[config.mk]
export PLATFORM = asap7
export DESIGN_NAME = shift_issue_flat
export DESIGN_NICKNAME = d
export VERILOG_FILES = /design/src/rtl/shift_issue_if.sv /design/src/rtl/shift_issue.sv /design/src/flat_wrapper.sv
export SDC_FILE = /design/constraint.sdc
export NUM_CORES = 1
export LEC_CHECK = 0
export BUFFER_PORTS_ARGS = -buffer_cell BUFx2_ASAP7_75t_R
export CORE_UTILIZATION = 35
export CORNER = TC
export CTS_CLUSTER_DIAMETER = 10
export CTS_CLUSTER_SIZE = 20
export DETAILED_ROUTE_END_ITERATION = 6
export PLACE_DENSITY = 0.7
export SETUP_SLACK_MARGIN = 30.0
export SLEW_MARGIN = 20
export SYNTH_ARGS = -nofsm -noshare
export SYNTH_HDL_FRONTEND = slang
export SYNTH_SLANG_ARGS = --single-unit
export TNS_END_PERCENT = 10
[constraint.sdc]
# times in ps, capacitances in fF
create_clock -name clk -period 280 [get_ports clk]
set_input_delay 28 -clock clk [delete_from_list [all_inputs] [get_ports clk]]
set_output_delay 28 -clock clk [all_outputs]
set_load 2 [all_outputs]
[src/rtl/shift_issue_if.sv]
// Bundle of the upstream op, shifter command/status and writeback signals.
// The issue block sits on the slave modport and its environment sits on the master modport.
interface shift_issue_if #(
    parameter int RD_W = 5
);
    logic            op_valid;
    logic            op_ready;
    logic [1:0]      op_kind;
    logic [31:0]     op_a;
    logic [31:0]     op_b;
    logic [RD_W-1:0] op_rd;

    logic            sh_kick;
    logic            sh_lshift;
    logic            sh_unsigned;
    logic [31:0]     sh_a;
    logic [31:0]     sh_b;
    logic            sh_ready;
    logic            sh_done;
    logic [31:0]     sh_q;

    logic            wb_valid;
    logic            wb_ready;
    logic [RD_W-1:0] wb_rd;
    logic [31:0]     wb_data;
    logic            wb_err;

    logic            busy;

    modport master (
        output op_valid, op_kind, op_a, op_b, op_rd,
        input  op_ready,
        input  sh_kick, sh_lshift, sh_unsigned, sh_a, sh_b,
        output sh_ready, sh_done, sh_q,
        input  wb_valid, wb_rd, wb_data, wb_err,
        output wb_ready,
        input  busy
    );

    modport slave (
        input  op_valid, op_kind, op_a, op_b, op_rd,
        output op_ready,
        output sh_kick, sh_lshift, sh_unsigned, sh_a, sh_b,
        input  sh_ready, sh_done, sh_q,
        output wb_valid, wb_rd, wb_data, wb_err,
        input  wb_ready,
        output busy
    );
endinterface

[src/rtl/shift_issue.sv]
// Issues shift ops to an external iterative shifter and returns the result on a writeback port.
// Zero-amount and illegal ops bypass the shifter and go straight to writeback.
module shift_issue #(
    parameter int RD_W = 5
) (
    input  logic          clk,
    input  logic          reset,
    shift_issue_if.slave  bus
);
    typedef enum logic [1:0] {
        IDLE = 2'd0,
        KICK = 2'd1,
        WAIT = 2'd2,
        WB   = 2'd3
    } state_e;

    localparam logic [1:0] KIND_SLL = 2'b00;
    localparam logic [1:0] KIND_SRL = 2'b01;
    localparam logic [1:0] KIND_ILL = 2'b11;

    state_e          state_q, state_d;
    logic [31:0]     a_q, a_d;
    logic [4:0]      shamt_q, shamt_d;
    logic [1:0]      kind_q, kind_d;
    logic [RD_W-1:0] rd_q, rd_d;
    logic [31:0]     wb_data_q, wb_data_d;
    logic            wb_err_q, wb_err_d;
    logic            unused_op_b_s;

    // Only the low five bits of op_b form the shift amount.
    assign unused_op_b_s = ^bus.op_b[31:5];

    // State and datapath registers.
    always_ff @(posedge clk or posedge reset) begin
        if (reset) begin
            state_q   <= IDLE;
            a_q       <= 32'd0;
            shamt_q   <= 5'd0;
            kind_q    <= 2'b00;
            rd_q      <= '0;
            wb_data_q <= 32'd0;
            wb_err_q  <= 1'b0;
        end else begin
            state_q   <= state_d;
            a_q       <= a_d;
            shamt_q   <= shamt_d;
            kind_q    <= kind_d;
            rd_q      <= rd_d;
            wb_data_q <= wb_data_d;
            wb_err_q  <= wb_err_d;
        end
    end

    // Next-state logic.
    always_comb begin
        state_d = state_q;
        case (state_q)
            IDLE: begin
                if (bus.op_valid) begin
                    if ((bus.op_kind == KIND_ILL) || (bus.op_b[4:0] == 5'd0)) begin
                        state_d = WB;
                    end else begin
                        state_d = KICK;
                    end
                end else begin
                    state_d = IDLE;
                end
            end
            KICK: begin
                if (bus.sh_ready) begin
                    state_d = WAIT;
                end else begin
                    state_d = KICK;
                end
            end
            // sh_done was cleared by the shifter on the kick edge, so it is fresh here.
            WAIT: begin
                if (bus.sh_done) begin
                    state_d = WB;
                end else begin
                    state_d = WAIT;
                end
            end
            WB: begin
                if (bus.wb_ready) begin
                    state_d = IDLE;
                end else begin
                    state_d = WB;
                end
            end
            default: state_d = IDLE;
        endcase
    end

    // Operand capture on accept and writeback payload selection.
    always_comb begin
        a_d       = a_q;
        shamt_d   = shamt_q;
        kind_d    = kind_q;
        rd_d      = rd_q;
        wb_data_d = wb_data_q;
        wb_err_d  = wb_err_q;
        case (state_q)
            IDLE: begin
                if (bus.op_valid) begin
                    a_d     = bus.op_a;
                    shamt_d = bus.op_b[4:0];
                    kind_d  = bus.op_kind;
                    rd_d    = bus.op_rd;
                    if (bus.op_kind == KIND_ILL) begin
                        wb_data_d = 32'd0;
                        wb_err_d  = 1'b1;
                    end else if (bus.op_b[4:0] == 5'd0) begin
                        wb_data_d = bus.op_a;
                        wb_err_d  = 1'b0;
                    end else begin
                        wb_data_d = wb_data_q;
                    end
                end else begin
                    a_d = a_q;
                end
            end
            WAIT: begin
                if (bus.sh_done) begin
                    wb_data_d = bus.sh_q;
                    wb_err_d  = 1'b0;
                end else begin
                    wb_data_d = wb_data_q;
                end
            end
            default: begin
                wb_data_d = wb_data_q;
            end
        endcase
    end

    // State-decoded handshake and control outputs.
    always_comb begin
        bus.op_ready = 1'b0;
        bus.busy     = 1'b1;
        bus.sh_kick  = 1'b0;
        bus.wb_valid = 1'b0;
        case (state_q)
            IDLE: begin
                bus.op_ready = 1'b1;
                bus.busy     = 1'b0;
            end
            KICK:    bus.sh_kick  = bus.sh_ready;
            WAIT:    bus.sh_kick  = 1'b0;
            WB:      bus.wb_valid = 1'b1;
            default: bus.busy     = 1'b1;
        endcase
    end

    assign bus.sh_a        = a_q;
    assign bus.sh_b        = {27'd0, shamt_q};
    assign bus.sh_lshift   = (kind_q == KIND_SLL);
    assign bus.sh_unsigned = (kind_q == KIND_SRL);
    assign bus.wb_rd       = rd_q;
    assign bus.wb_data     = wb_data_q;
    assign bus.wb_err      = wb_err_q;
endmodule

[src/flat_wrapper.sv]
// flat-port wrapper written by rule: the top's interface ports become plain ports
module shift_issue_flat 
#(
    parameter int RD_W = 5
)
  (clk, reset, bus_op_valid, bus_op_kind, bus_op_a, bus_op_b, bus_op_rd, bus_op_ready, bus_sh_kick, bus_sh_lshift, bus_sh_unsigned, bus_sh_a, bus_sh_b, bus_sh_ready, bus_sh_done, bus_sh_q, bus_wb_valid, bus_wb_rd, bus_wb_data, bus_wb_err, bus_wb_ready, bus_busy);
  shift_issue_if #(.RD_W(RD_W)) bus_i ();
  input  logic clk;
  input  logic reset;
  input wire logic [$bits(bus_i.op_valid)-1:0] bus_op_valid;
  input wire logic [$bits(bus_i.op_kind)-1:0] bus_op_kind;
  input wire logic [$bits(bus_i.op_a)-1:0] bus_op_a;
  input wire logic [$bits(bus_i.op_b)-1:0] bus_op_b;
  input wire logic [$bits(bus_i.op_rd)-1:0] bus_op_rd;
  output wire logic [$bits(bus_i.op_ready)-1:0] bus_op_ready;
  output wire logic [$bits(bus_i.sh_kick)-1:0] bus_sh_kick;
  output wire logic [$bits(bus_i.sh_lshift)-1:0] bus_sh_lshift;
  output wire logic [$bits(bus_i.sh_unsigned)-1:0] bus_sh_unsigned;
  output wire logic [$bits(bus_i.sh_a)-1:0] bus_sh_a;
  output wire logic [$bits(bus_i.sh_b)-1:0] bus_sh_b;
  input wire logic [$bits(bus_i.sh_ready)-1:0] bus_sh_ready;
  input wire logic [$bits(bus_i.sh_done)-1:0] bus_sh_done;
  input wire logic [$bits(bus_i.sh_q)-1:0] bus_sh_q;
  output wire logic [$bits(bus_i.wb_valid)-1:0] bus_wb_valid;
  output wire logic [$bits(bus_i.wb_rd)-1:0] bus_wb_rd;
  output wire logic [$bits(bus_i.wb_data)-1:0] bus_wb_data;
  output wire logic [$bits(bus_i.wb_err)-1:0] bus_wb_err;
  input wire logic [$bits(bus_i.wb_ready)-1:0] bus_wb_ready;
  output wire logic [$bits(bus_i.busy)-1:0] bus_busy;
  assign bus_i.op_valid = bus_op_valid;
  assign bus_i.op_kind = bus_op_kind;
  assign bus_i.op_a = bus_op_a;
  assign bus_i.op_b = bus_op_b;
  assign bus_i.op_rd = bus_op_rd;
  assign bus_op_ready = bus_i.op_ready;
  assign bus_sh_kick = bus_i.sh_kick;
  assign bus_sh_lshift = bus_i.sh_lshift;
  assign bus_sh_unsigned = bus_i.sh_unsigned;
  assign bus_sh_a = bus_i.sh_a;
  assign bus_sh_b = bus_i.sh_b;
  assign bus_i.sh_ready = bus_sh_ready;
  assign bus_i.sh_done = bus_sh_done;
  assign bus_i.sh_q = bus_sh_q;
  assign bus_wb_valid = bus_i.wb_valid;
  assign bus_wb_rd = bus_i.wb_rd;
  assign bus_wb_data = bus_i.wb_data;
  assign bus_wb_err = bus_i.wb_err;
  assign bus_i.wb_ready = bus_wb_ready;
  assign bus_busy = bus_i.busy;
  shift_issue #(.RD_W(RD_W)) u_core (.clk(clk), .reset(reset), .bus(bus_i));
endmodule
==> results.txt <==
Core footprint: 169.4 um^2
Post-Route Skew: 4.250 ps
Synth top area cells: DFFASRHQNx1 (50%), OA21x2 (7.8%), AOI22x1 (7.7%)
NumNets Final: 914
Pre-CTS WS: 12.68 ps
Die Ht: 15.12 um
Clock latency on the worst-skew pair: 63 ps
Commonest non-fill, non-tap cells in the layout: BUFx2 (296), INVx1 (80), DFFASRHQNx1 (79), TIEHIx1 (79), OA21x2 (46)
Root Driver: BUFx4
Syn Area/Cell: 0.1418 um^2
CP max FO: 8
Setup violators final: 0
Final Hold Vio Count: 0
Total clock buffers created by CTS: 9
Maxcap violations: 0
Post-route setup TNS: 0 ps
Global-route wire length before repair: 2431 um
Yosys top cell area share: 49.69%
IO Port Bufs: 162
Synthesized instance count: 425
Arr. time, crit path: 299 ps
CTS tree: done
Initial DRC Count: 87
Total Routed Length: 1640 um
Initial Util: 35.59%
WS Path Type: flip-flop to flip-flop
Post-route ant nets: 0
Yosys synthesis warning count: 1
Synthesized area: 60.27 um^2
Max_slew headroom: 52.31%
Max Root-Sink Buffers: 2
Max-slew violations: 0
DRT Pass-1 Iters: 2
Hold Crit Class: primary input to flip-flop
Seq cells post-synth: 79
M4 wire length: 202 um
DR WL M3: 791 um
Layout area overhead: 50.02%
Cell Rows: 48
Post-route DRC violation count: 0
Register area share after synthesis: 49.69%
Antenna cells: 0
Routed vias: 5305
Leak: 0.06563 uW
Post-layout min period: 255.9 ps
Power Density: 21970 mW/mm^2
H-tree lvl count: 3
Synth cell types: 22
Vias in the first global route: 5082
PnR worst setup slack: 24.07 ps
Largest net degree at the start of global routing: 91
Commonest non-fill, non-tap cell in the layout: BUFx2
Run status: finished, final reports clean
CTS sink count: 79
IO Count: 217
Synth area leader: DFFASRHQNx1
Grt total ovfl: 0
Setup crit start kind: flip-flop
Die width: 15.12 um
Final period utilization: 91.40%
Final Power: 1987 uW
Worst Path Required: 323 ps
Crit. End Element: flip-flop
Worst vdd ir: 5.892 mV
Total global-route track usage: 8.258%
Fmax: 3.907 GHz
Post-DP HPWL: 1046 um
Wire per inst: 1.814 um
M2 wire length: 564 um
Vias per Instance: 5.868
RePlAce Congestion: 0.5725
Worst-Margin Slew: 152.6 ps
RSZ-0062 raised after global routing: true
Area of the die: 228.7 um^2
Share of layout cells above drive strength 1: 48.39%
CTS clock-pin slew for the worst setup and hold paths: 24 ps
logic make-up after synthesis:
logic type             Yosys count  share of synthesized area, %
buffers and inverters          137                         13.74
AOI/OAI and AO/OA              115                         22.59
and+or+nand+nor                 92                         13.84
DFF                             79                         49.69
other                            2                        0.1451
worst paths after layout:
path | slack [ps] | from | depth (start not counted) | to
max in group asynchronous | 219 | reset | 4 | u_core.bus.wb_data[3]
worst max register to register | 24 | u_core.state_q[1] | 7 | u_core.bus.wb_data[26]
worst min register to register | 68 | u_core.bus.wb_data[8] | 2 | u_core.bus.wb_data[8]
min in group asynchronous | 11 | reset | 4 | u_core.bus.sh_a[23]
worst min-delay path | 4 | bus_op_a[15] | 4 | u_core.bus.wb_data[15]
worst max-delay path | 24 | u_core.state_q[1] | 7 | u_core.bus.wb_data[26]
critical path: stages, from the launching register on:
cell and delay, ps:
DFFASRHQNx1 73, BUFx6f 29, NAND3x2 16, AOI21x1 25
BUFx6f 29, BUFx6f 21, OR3x1 30, OAI21x1 10
sequential cells by signal, indices dropped and copies added, names as in the netlist:
register,flops
u_core.kind_q,2
u_core.bus.wb_err,1
u_core.state_q,2
u_core.bus.wb_data,32
u_core.bus.sh_a,32
u_core.shamt_q,5
u_core.bus.wb_rd,5
synthesized netlist by cell type (all sizes together):
master     number
NAND3           1
BUF            56
OA21           46
AOI21           1
AOI22          32
AND3            1
OA211           1
NAND2          47
TIELO           1
TIEHI           1
INV            81
OR5             1
AO21            2
OR3            34
AND2            4
NOR2            4
DFFASRHQN      79
OAI21          33
metal layers:
metal | vias to the layer above | GRT usage (%) | share of wire (%)
M1 | 1977 | - | -
M2 | 2824 | 17.42 | 34
M3 | 399 | 16.16 | 48
M4 | 105 | 3.708 | 12
M5 | 0 | 3.282 | 5.0
M6 | 0 | 0 | 0
M7 | - | 0 | 0
per-stage QoR:
stage / hold WS (ps) / utilization (%) / area, um^2 / std cells
6_report: 3.756 / 53.39 / 90.43 / 904
5_1_grt: 0.007327 / 53.39 / 90.43 / 904
4_1_cts: 0.03934 / 51.06 / 86.47 / 871
3_5_place_dp: 53.37 / 45.16 / 76.49 / 744
3_3_place_gp: 53.08 / 45.16 / 76.49 / 744
2_1_floorplan: 34.29 / - / 64.82 / 529
layout make-up:
type / instances / area, um^2
Clock buffer: 14 / 1.618
Fill cell: 795 / 78.94
Inverter: 81 / 3.558
Multi-Input combinational cell: 207 / 22.07
Sequential cell: 79 / 29.95
Tap cell: 96 / 2.799
Tie cell: 106 / 4.636
Timing Repair Buffer: 321 / 25.79
power breakdown:
| part | internal (uW) | switching, uW | total (uW) |
|---|---|---|---|
| Clock | 103 | 107 | 210 |
| Combinational | 542 | 568 | 1110 |
| Sequential | 561 | 106 | 667 |
what timing repair did:
action / 4_1_cts / 5_1_grt
pin swaps: 0 / 23
setup buffers: 3 / 6
hold buffers: 110 / 22
hold endpoints to repair: 79 / 24
gates cloned: 0 / 5
gates resized for setup: 1 / 20
endpoints found under the setup margin: 36 / 59
(Power assumes the default switching activity.)
